[src/rtl/multi_cycle_execute_stage4.sv]
// multi_cycle_execute_stage4: FP add stage 4. Per lane, resolves the adder
// carry-out, computes the leading-zero normalization shift for stage 5, and
// handles zero and underflow results. One register stage; thread rollback
// squashes the valid bit only.
// Optional feature macro: FP_DENORM_CLAMP_EN (gradual underflow instead of
// flush-to-zero when lzc >= exponent on a logical subtract).

package mx4_types_pkg;
  typedef logic [31:0] decoded_instruction_t;
  typedef logic [1:0]  thread_idx_t;
  typedef logic [3:0]  subcycle_t;
endpackage

`ifndef VECTOR_LANES
`define VECTOR_LANES 16
`endif

module multi_cycle_execute_stage4
  import mx4_types_pkg::*;
(
  input  logic                                clk,
  input  logic                                reset,
  input  logic                                mx3_instruction_valid,
  input  decoded_instruction_t                mx3_instruction,
  input  logic [`VECTOR_LANES-1:0]            mx3_mask_value,
  input  thread_idx_t                         mx3_thread_idx,
  input  subcycle_t                           mx3_subcycle,
  input  logic [`VECTOR_LANES-1:0][24:0]      mx3_sum,
  input  logic [`VECTOR_LANES-1:0][7:0]       mx3_exponent,
  input  logic [`VECTOR_LANES-1:0]            mx3_result_sign,
  input  logic [`VECTOR_LANES-1:0]            mx3_logical_subtract,
  input  logic                                wb_rollback_en,
  input  thread_idx_t                         wb_rollback_thread_idx,
  output logic                                mx4_instruction_valid,
  output decoded_instruction_t                mx4_instruction,
  output logic [`VECTOR_LANES-1:0]            mx4_mask_value,
  output thread_idx_t                         mx4_thread_idx,
  output subcycle_t                           mx4_subcycle,
  output logic [`VECTOR_LANES-1:0][23:0]      mx4_significand,
  output logic [`VECTOR_LANES-1:0][7:0]       mx4_exponent,
  output logic [`VECTOR_LANES-1:0][4:0]       mx4_norm_shift,
  output logic [`VECTOR_LANES-1:0]            mx4_result_sign,
  output logic [`VECTOR_LANES-1:0]            mx4_logical_subtract
);

  localparam int unsigned NL = `VECTOR_LANES;

  // Leading-zero count of a 24-bit significand; returns 24 for all zeros.
  function automatic logic [4:0] lzc24(input logic [23:0] v);
    logic [4:0] cnt;
    logic       found;
    cnt   = 5'd24;
    found = 1'b0;
    for (int unsigned b = 0; b < 24; b++) begin
      if (!found && v[23 - b]) begin
        cnt   = b[4:0];
        found = 1'b1;
      end
    end
    return cnt;
  endfunction

  logic                       valid_q, valid_d;
  decoded_instruction_t       instruction_q, instruction_d;
  logic [NL-1:0]              mask_q, mask_d;
  thread_idx_t                thread_q, thread_d;
  subcycle_t                  subcycle_q, subcycle_d;
  logic [NL-1:0][23:0]        sig_q, sig_d;
  logic [NL-1:0][7:0]         exp_q, exp_d;
  logic [NL-1:0][4:0]         shift_q, shift_d;
  logic [NL-1:0]              sign_q, sign_d;
  logic [NL-1:0]              lsub_q, lsub_d;

  logic [4:0]                 lzc;
  logic [7:0]                 exp_inc;

  // Next-state: control pass-through with rollback squash, and per-lane
  // carry / normalize / zero / underflow resolution.
  always_comb begin
    valid_d       = mx3_instruction_valid
                    && !(wb_rollback_en && wb_rollback_thread_idx == mx3_thread_idx);
    instruction_d = mx3_instruction;
    mask_d        = mx3_mask_value;
    thread_d      = mx3_thread_idx;
    subcycle_d    = mx3_subcycle;
    sign_d        = mx3_result_sign;
    lsub_d        = mx3_logical_subtract;
    sig_d         = '0;
    exp_d         = '0;
    shift_d       = '0;
    lzc           = '0;
    exp_inc       = '0;
    for (int unsigned i = 0; i < NL; i++) begin
      sig_d[i]   = mx3_sum[i][23:0];
      exp_d[i]   = mx3_exponent[i];
      shift_d[i] = '0;
      lzc        = lzc24(mx3_sum[i][23:0]);
      exp_inc    = mx3_exponent[i] + 8'd1;
      if (!mx3_logical_subtract[i]) begin
        if (mx3_sum[i][24]) begin
          exp_d[i] = exp_inc;
          sig_d[i] = (exp_inc == 8'hFF) ? 24'd0 : mx3_sum[i][24:1];
        end
      end else if (mx3_sum[i][23:0] == 24'd0) begin
        // Zero result wins over underflow: stage 5 subtracts 24 from 24.
        sig_d[i]   = '0;
        exp_d[i]   = 8'd24;
        shift_d[i] = 5'd24;
      end else if ({3'b000, lzc} >= mx3_exponent[i]) begin
`ifdef FP_DENORM_CLAMP_EN
        // Nonzero result implies lzc <= 23, so exponent already fits; clamp kept for safety.
        shift_d[i] = (mx3_exponent[i] > 8'd24) ? 5'd24 : mx3_exponent[i][4:0];
`else
        sig_d[i]   = '0;
        exp_d[i]   = '0;
        shift_d[i] = '0;
`endif
      end else begin
        shift_d[i] = lzc;
      end
    end
  end

  // Pipeline register with synchronous reset.
  always_ff @(posedge clk) begin
    if (reset) begin
      valid_q       <= 1'b0;
      instruction_q <= '0;
      mask_q        <= '0;
      thread_q      <= '0;
      subcycle_q    <= '0;
      sig_q         <= '0;
      exp_q         <= '0;
      shift_q       <= '0;
      sign_q        <= '0;
      lsub_q        <= '0;
    end else begin
      valid_q       <= valid_d;
      instruction_q <= instruction_d;
      mask_q        <= mask_d;
      thread_q      <= thread_d;
      subcycle_q    <= subcycle_d;
      sig_q         <= sig_d;
      exp_q         <= exp_d;
      shift_q       <= shift_d;
      sign_q        <= sign_d;
      lsub_q        <= lsub_d;
    end
  end

  assign mx4_instruction_valid = valid_q;
  assign mx4_instruction       = instruction_q;
  assign mx4_mask_value        = mask_q;
  assign mx4_thread_idx        = thread_q;
  assign mx4_subcycle          = subcycle_q;
  assign mx4_significand       = sig_q;
  assign mx4_exponent          = exp_q;
  assign mx4_norm_shift        = shift_q;
  assign mx4_result_sign       = sign_q;
  assign mx4_logical_subtract  = lsub_q;

endmodule

[config.mk]
export PLATFORM = ihp-sg13g2
export DESIGN_NAME = multi_cycle_execute_stage4
export DESIGN_NICKNAME = d
export VERILOG_FILES = /design/src/rtl/multi_cycle_execute_stage4.sv
export SDC_FILE = /design/constraint.sdc
export NUM_CORES = 2
export LEC_CHECK = 0
export ABC_AREA = 0
export BUFFER_PORTS_ARGS = -buffer_cell sg13g2_buf_2
export CAP_MARGIN = 0
export CORE_ASPECT_RATIO = 2
export CORE_MARGIN = 20
export CORE_UTILIZATION = 48
export CTS_CLUSTER_DIAMETER = 60
export DETAILED_ROUTE_END_ITERATION = 10
export GPL_ROUTABILITY_DRIVEN = 0
export PLACE_DENSITY = 0.79
export RECOVER_POWER = 50
export SYNTH_ARGS = -nofsm -noshare
export SYNTH_HDL_FRONTEND = slang
export SYNTH_SLANG_ARGS = --single-unit
[constraint.sdc]
create_clock -name clk -period 1.99 [get_ports clk]
set_input_delay 0.398 -clock clk [delete_from_list [all_inputs] [get_ports clk]]
set_output_delay 0.398 -clock clk [all_outputs]
set_load 0.1 [all_outputs]
### Yosys cells after proc, flatten, opt, wreduce, memory -nomap -nowiden

Cells that the tools add are included.

* bits in registers: 679
* bits of input ports: 620
* output and inout port bits: 679

* $add $sub $neg: 16
* magnitude comparators: 16
* eq/ne operators: 17
* multiplexer cells: 928
* bitwise gates (word level): 16
* reduce and logical (&&, ||, !) cells: 787

Operator list (number)
* $mux 5: 416
* $mux 24: 80
* $mux 8: 64
* $logic_not 24->1: 16
* $logic_and 1x1->1: 370
* $logic_not 1->1: 369
* $mux 1: 368
* $add 8x1->8 const B: 16
* $eq 8x8->1 const B: 16
* $ge 5x8->1: 16
* $reduce_or 4->1: 16
* $reduce_or 2->1: 16
* $not 1->1: 16
* $eq 2x2->1: 1

### Depth between registers and ports, before layout

* depth after elaboration: 74
* gate-level depth with buffers: 16

### Worst setup path after synthesis

OpenSTA, ideal clock, no wires.

* path kind: input-to-reg
* start point: in mx3_sum[119] in the netlist's numbering
* end point: reg sig_q (netlist bit mx4_significand[119])
* library setup time: 0.119 ns
* arrival time: 2.032 ns
* data required time: 1.871 ns
* path slack: -0.162 ns
* stages: 15
* buffers on the path: 5
* cell sequence: buf_4 -> nor4_1 -> nand4_1 -> buf_2 -> nor3_2 -> a221oi_1 -> nand4_1 -> and3_2 -> a221oi_1 -> or4_1 -> buf_4 -> a21o_1 -> buf_4 -> buf_8 -> a21o_1

* cells in the longest elaborated chain, start to end: 63

Ends and longest elaborated chain
* start: declaration: RTL line 28 `` input logic [`VECTOR_LANES-1:0][24:0] mx3_sum, ``
* $logic_and 1x1->1: RTL line 55 `if (!found && v[23 - b]) begin`
* $mux 1: RTL line 55
* $logic_not 1->1: RTL line 55
* $logic_and 1x1->1: RTL line 55
* $mux 1: RTL line 55
* $logic_not 1->1: RTL line 55
* $logic_and 1x1->1: RTL line 55
* $mux 1: RTL line 55
* (+47 left out)
* $mux 1: RTL line 55
* $logic_not 1->1: RTL line 55
* $logic_and 1x1->1: RTL line 55
* $mux 5: RTL line 55
* $ge 5x8->1: RTL line 109 `end else if ({3'b000, lzc} >= mx3_exponent[i]) begin`
* $mux 24: RTL line 109
* $mux 24 *: RTL line 104 `end else if (mx3_sum[i][23:0] == 24'd0) begin`
* $mux 24 *: RTL line 99 `if (!mx3_logical_subtract[i]) begin`
* end signal: assignment: RTL line 143 `sig_q <= sig_d;`
* end: declaration: RTL line 68 `logic [NL-1:0][23:0] sig_q, sig_d;`

Mark *: on every way between the ends. The rest lies on a longest branch, timed or not.
A chain may end at the register's enable or synchronous reset.

### Final worst setup path

* start point: in mx3_sum[14] in the netlist's numbering
* end point: reg exp_q (netlist bit mx4_exponent[2])

* cells in the longest elaborated chain, start to end: 48

Ends and longest elaborated chain
* $logic_and 1x1->1: RTL line 55
* $mux 1: RTL line 55
* $logic_not 1->1: RTL line 55
* $logic_and 1x1->1: RTL line 55
* $mux 1: RTL line 55
* $logic_not 1->1: RTL line 55
* $logic_and 1x1->1: RTL line 55
* $mux 1: RTL line 55
* (+32 left out)
* $mux 1: RTL line 55
* $logic_not 1->1: RTL line 55
* $logic_and 1x1->1: RTL line 55
* $mux 5: RTL line 55
* $ge 5x8->1: RTL line 109
* $mux 8: RTL line 109
* $mux 8 *: RTL line 104
* $mux 8 *: RTL line 99
* end signal: assignment: RTL line 144 `exp_q <= exp_d;`
* end: declaration: RTL line 69 `logic [NL-1:0][7:0] exp_q, exp_d;`

Marked as above.

==> report_table.html <==
<table>
<tr><th>Metric</th><th>Value</th></tr>
<tr><th colspan="2">Clock network</th></tr>
<tr><td>Number of sinks on the clock net</td><td>679</td></tr>
<tr><td>Clock transition at path regs</td><td>roughly 30 ps</td></tr>
<tr><td>Number of setup buffers added after CTS</td><td>0</td></tr>
<tr><td>Maximum root-to-sink buffer count</td><td>3</td></tr>
<tr><td>Number of buffers inserted for hold repair after clock tree synthesis</td><td>0</td></tr>
<tr><td>Post-CTS resize count</td><td>0</td></tr>
<tr><td>CTS tree</td><td>built</td></tr>
<tr><td>Number of buffers created by CTS</td><td>around 110</td></tr>
<tr><td>Cell at the root of the clock tree</td><td>sg13g2_buf_16</td></tr>
<tr><td>H-tree lvl count</td><td>4</td></tr>
<tr><th colspan="2">Finish</th></tr>
<tr><td>Fraction of final layout cells with drive strength greater than 1</td><td>15.5%</td></tr>
<tr><td>Net count reported at finish</td><td>7478</td></tr>
<tr><td>Final instance count without filler cells</td><td>just under 7000</td></tr>
<tr><td>P&amp;R area growth vs syn</td><td>34.2%</td></tr>
<tr><td>Number of antenna repair diodes</td><td>0</td></tr>
<tr><td>Final std cell area, no fill</td><td>between 90000 and 100000 um^2</td></tr>
<tr><td>Fillers</td><td>7242</td></tr>
<tr><td>Area of combinational cells with multiple inputs</td><td>~27000 um^2</td></tr>
<tr><td>Sequential standard cell area</td><td>between 30000 and 40000 um^2</td></tr>
<tr><th colspan="2">GRT</th></tr>
<tr><td>Number of antenna violations at the first check in global routing</td><td>3</td></tr>
<tr><td>Maximum number of pins on one net before global-route repair</td><td>17</td></tr>
<tr><td>Total routing usage reported by global routing</td><td>15.2%</td></tr>
<tr><td>Vias in the first global route</td><td>approximately 36000</td></tr>
<tr><td>Total global routing overflow</td><td>0</td></tr>
<tr><td>Wire length of the first global-routing pass</td><td>about 300 mm</td></tr>
<tr><th colspan="2">Worst setup path</th></tr>
<tr><td>Type of the worst setup path</td><td>in -&gt; reg</td></tr>
<tr><td>CP Data Required Time</td><td>2210 ps</td></tr>
<tr><td>Kind of end point of the critical path</td><td>register</td></tr>
<tr><td>Worst Path Arrival</td><td>around 2200 ps</td></tr>
<tr><td>Number of buffers and inverters on the critical path</td><td>3</td></tr>
<tr><td>Gate family responsible for the most delay along the worst path</td><td>simple AND/OR/NAND/NOR gates</td></tr>
<tr><td>Slowest cell on the critical path</td><td>sg13g2_nor4_1</td></tr>
<tr><td>Crit path top cell by count</td><td>sg13g2_a221oi_1</td></tr>
<tr><td>Max incr delay on CP</td><td>~250 ps</td></tr>
<tr><td>Type of element launching the critical path</td><td>input pin</td></tr>
<tr><td>CP max FO</td><td>6</td></tr>
<tr><td>Critical Path, Cell by Cell</td><td>buf_1 &gt; nor4_1 &gt; and2_1 &gt; nand3_1 &gt; nor4_1 &gt; buf_2 &gt; a221oi_1 &gt; a221oi_1 &gt; a221oi_1 &gt; buf_1 &gt; a21oi_1 &gt; or3_1 &gt; a22oi_1</td></tr>
<tr><td>Startpoint of the most critical setup path</td><td>mx3_sum[14]</td></tr>
<tr><th colspan="2">Place</th></tr>
<tr><td>Number of placed cells counting well taps</td><td>6751</td></tr>
<tr><td>Post-Place Worst Slack</td><td>-240 ps</td></tr>
<tr><td>Final HPWL from detailed placement</td><td>182 mm</td></tr>
<tr><td>Area after detailed placement</td><td>around 87000 um^2</td></tr>
<tr><td>Port-buffer cells</td><td>approximately 1300</td></tr>
<tr><th colspan="2">Detailed routing</th></tr>
<tr><td>Routed Metal4 length</td><td>around 15 mm</td></tr>
<tr><td>Metal3 wire len</td><td>roughly 100 mm</td></tr>
<tr><td>DRT Metal2 WL</td><td>~97 mm</td></tr>
<tr><td>Number of nets with antenna violations after routing</td><td>0</td></tr>
<tr><td>Wire length after detailed routing</td><td>roughly 210 mm</td></tr>
<tr><td>Vias after detailed routing</td><td>a little under 40000</td></tr>
<tr><td>DRC marker count from the first detailed-route iteration</td><td>3335</td></tr>
<tr><td>Routed wire length per instance</td><td>30.9 um</td></tr>
<tr><td>Remaining DRCs</td><td>0</td></tr>
<tr><td>Detailed Routing Iterations Pass 1</td><td>5</td></tr>
<tr><td>Ratio of routed vias to standard cells</td><td>approximately 5.7</td></tr>
<tr><th colspan="2">Synth</th></tr>
<tr><td>Cell types with the largest area share after synthesis</td><td>sg13g2_dfrbpq_1 (49%), sg13g2_o21ai_1 (5.3%), sg13g2_buf_1 (4.6%), sg13g2_a21o_1 (4.4%), sg13g2_nand2_1 (3.8%)</td></tr>
<tr><td>Post-Syn Area</td><td>slightly below 70000 um^2</td></tr>
<tr><td>Top cell type's share of synthesized area</td><td>49.0%</td></tr>
<tr><td>Synth cell types</td><td>41</td></tr>
<tr><td>Mapped Avg Cell Area</td><td>around 15 um^2</td></tr>
<tr><td>Synth warn</td><td>1</td></tr>
<tr><td>Total of flip-flops plus latches after synthesis</td><td>about 680</td></tr>
<tr><td>Number of instances in the synthesized netlist</td><td>about 4500</td></tr>
<tr><td>Post-synthesis cell type with the largest combined area</td><td>sg13g2_dfrbpq_1</td></tr>
<tr><td>Sequential fraction of the synthesis area</td><td>between 40% and 50%</td></tr>
<tr><td>Dominant synthesized flop cell</td><td>sg13g2_dfrbpq_1</td></tr>
<tr><th colspan="2">Power and ir drop</th></tr>
<tr><td>Comb power frac</td><td>roughly 17%</td></tr>
<tr><td>Switching part of the total power</td><td>between 20% and 30%</td></tr>
<tr><td>Leakage power figure</td><td>about 3600 nW</td></tr>
<tr><td>Cell-internal power</td><td>around 30 mW</td></tr>
<tr><td>Psw</td><td>~9.4 mW</td></tr>
<tr><td>Pwr dens</td><td>about 420 nW/um^2</td></tr>
<tr><td>Clock Power Share</td><td>roughly a third</td></tr>
<tr><td>Sequential Power Share</td><td>between 50% and 60%</td></tr>
<tr><td>Maximum vdd ir drop</td><td>10700 uV</td></tr>
<tr><th colspan="2">Floorplanning</th></tr>
<tr><td>Initial cell density of the core</td><td>48.7%</td></tr>
<tr><td>Chip width</td><td>between 300 and 400 um</td></tr>
<tr><td>Number of well-tap cells placed</td><td>0</td></tr>
<tr><td>Die footprint</td><td>~170000 um^2</td></tr>
<tr><td>Total number of placement rows</td><td>approximately 140</td></tr>
<tr><td>Top-level I/O count</td><td>between 1000 and 1500</td></tr>
<tr><td>Height of the die</td><td>between 500 and 600 um</td></tr>
<tr><td>Core outline area</td><td>139000 um^2</td></tr>
<tr><th colspan="2">STA</th></tr>
<tr><td>Min Clock Period, post-route</td><td>between 1500 and 2000 ps</td></tr>
<tr><td>Number of max-fanout violations in the final report</td><td>1</td></tr>
<tr><td>Unrepaired setup endpoints after global routing</td><td>no</td></tr>
<tr><td>Least-Margin Pin Slew</td><td>~520 ps</td></tr>
<tr><td>WHS</td><td>~190 ps</td></tr>
<tr><td>Relative slew margins</td><td>about four fifths</td></tr>
<tr><td>Total count of hold-check failures in the final report</td><td>0</td></tr>
<tr><td>Slack of the critical path</td><td>about 49 ps</td></tr>
<tr><td>Pins Over Slew Limit</td><td>0</td></tr>
<tr><td>Final count of negative-setup-slack endpoints</td><td>0</td></tr>
<tr><td>Max Clk Rate</td><td>slightly above 0.5 GHz</td></tr>
<tr><td>Post-route clock period utilization</td><td>between 90% and 100%</td></tr>
<tr><th colspan="2">Hold path</th></tr>
<tr><td>Hold path start</td><td>mx3_result_sign[4]</td></tr>
<tr><td>Worst hold path class</td><td>in -&gt; reg</td></tr>
<tr><th colspan="2">Run</th></tr>
<tr><td>Max capacitance violation total</td><td>0</td></tr>
<tr><th colspan="2">Status</th></tr>
<tr><td>Violations in the final reports</td><td>fanout limit</td></tr>
<tr><td>Status</td><td>complete, but fails checks</td></tr>
</table>
metrics by stage:
| stage | setup TNS (ps) | utilization, % | power [mW] |
|---|---|---|---|
| 3_3_place_gp | -30420 | 62.4 | 26.1 |
| 3_5_place_dp | -46990 | 62.4 | 26.2 |
| 5_1_grt | 0 | 65.3 | 39.6 |
| 2_1_floorplan | -5360 | - | 24.3 |
| 4_1_cts | 0 | 66.1 | 38.9 |
| 6_report | 0 | 65.3 | 38.7 |
synth_stat cells (86+ instances only):
cell / number
sg13g2_nor2_1: 312
sg13g2_nor3_1: 166
sg13g2_nand3_1: 125
sg13g2_inv_1: 336
sg13g2_a22oi_1: 86
sg13g2_nand2_1: 351
sg13g2_o21ai_1: 400
sg13g2_and2_1: 215
sg13g2_buf_1: 433
sg13g2_a21oi_1: 261
sg13g2_buf_2: 110
sg13g2_dfrbpq_1: 679
sg13g2_nor2b_1: 133
sg13g2_a21o_1: 236
final cells by class:
type | instances | area share, %
Timing Repair Buffer | 2236 | 20.4
Tie cell | 679 | 5.41
Multi-Input combinational cell | 2821 | 29.9
Sequential cell | 679 | 36.5
Clock inverter | 7 | 0.0538
Clock buffer | 117 | 5.73
Inverter | 336 | 2.01
power by group through the flow:
stage	registers (mW)	clock network (mW)	logic [mW]
after global routing	19.6	13.2	6.74
after CTS	19.6	12.8	6.53
after global placement	19.7	0	6.43
after floorplan	22.6	0	1.79
after detailed placement	19.7	0	6.50
final	19.6	12.7	6.42
logic make-up (layout without fill, tap and decap cells):
family          count (synthesis)  in the layout  share of synthesized area [%]
simple gates                 1750           1750                           23.3
flops                         679            679                           49.0
other cells                     1            679                         0.0107
compound gates               1033           1033                           15.7
buf+inv                       966           2696                           11.1
mux                             5              5                          0.134
xor+xnor                       33             33                          0.706
routing by layer:
metal	part of all wire, %	global-route usage (%)	up-vias
Metal5	0.12	0	-
Metal4	7.1	0.790	42
Metal3	47	25.1	2100
Metal2	46	35.9	17600
Metal1	-	-	19400
sequential cells by signal (all words and copies together) (netlist names), 2 cells and up:
register and flops:
mx4_significand 384, mx4_exponent 128, mx4_logical_subtract 16, mx4_mask_value 16, mx4_thread_idx 2, mx4_norm_shift 80
mx4_subcycle 4, mx4_result_sign 16, mx4_instruction 32
cell usage in the layout (no fill, tap or decap), drive strengths merged:
cell	n
buf	2353
dfrbpq	679
tiehi	679
o21ai	400
nand2	358
inv	343
nor2	316
a21oi	266
a21o	237
and2	216
nor3	171
nor2b	135
nand3	125
nor4	111
a22oi	86
nand2b	76
or2	71
nand4	66
a221oi	44
or4	35
nand3b	23
xnor2	23
and3	20
or3	18
xor2	10
and4	9
mux2	5
path summary, 6_finish.rpt:
path | end | slack [ps] | depth (start not counted)
max | mx4_exponent[2] | 50 | 13
min | mx4_result_sign[4] | 190 | 2
Note: power is estimated with default switching activity, not from simulation.
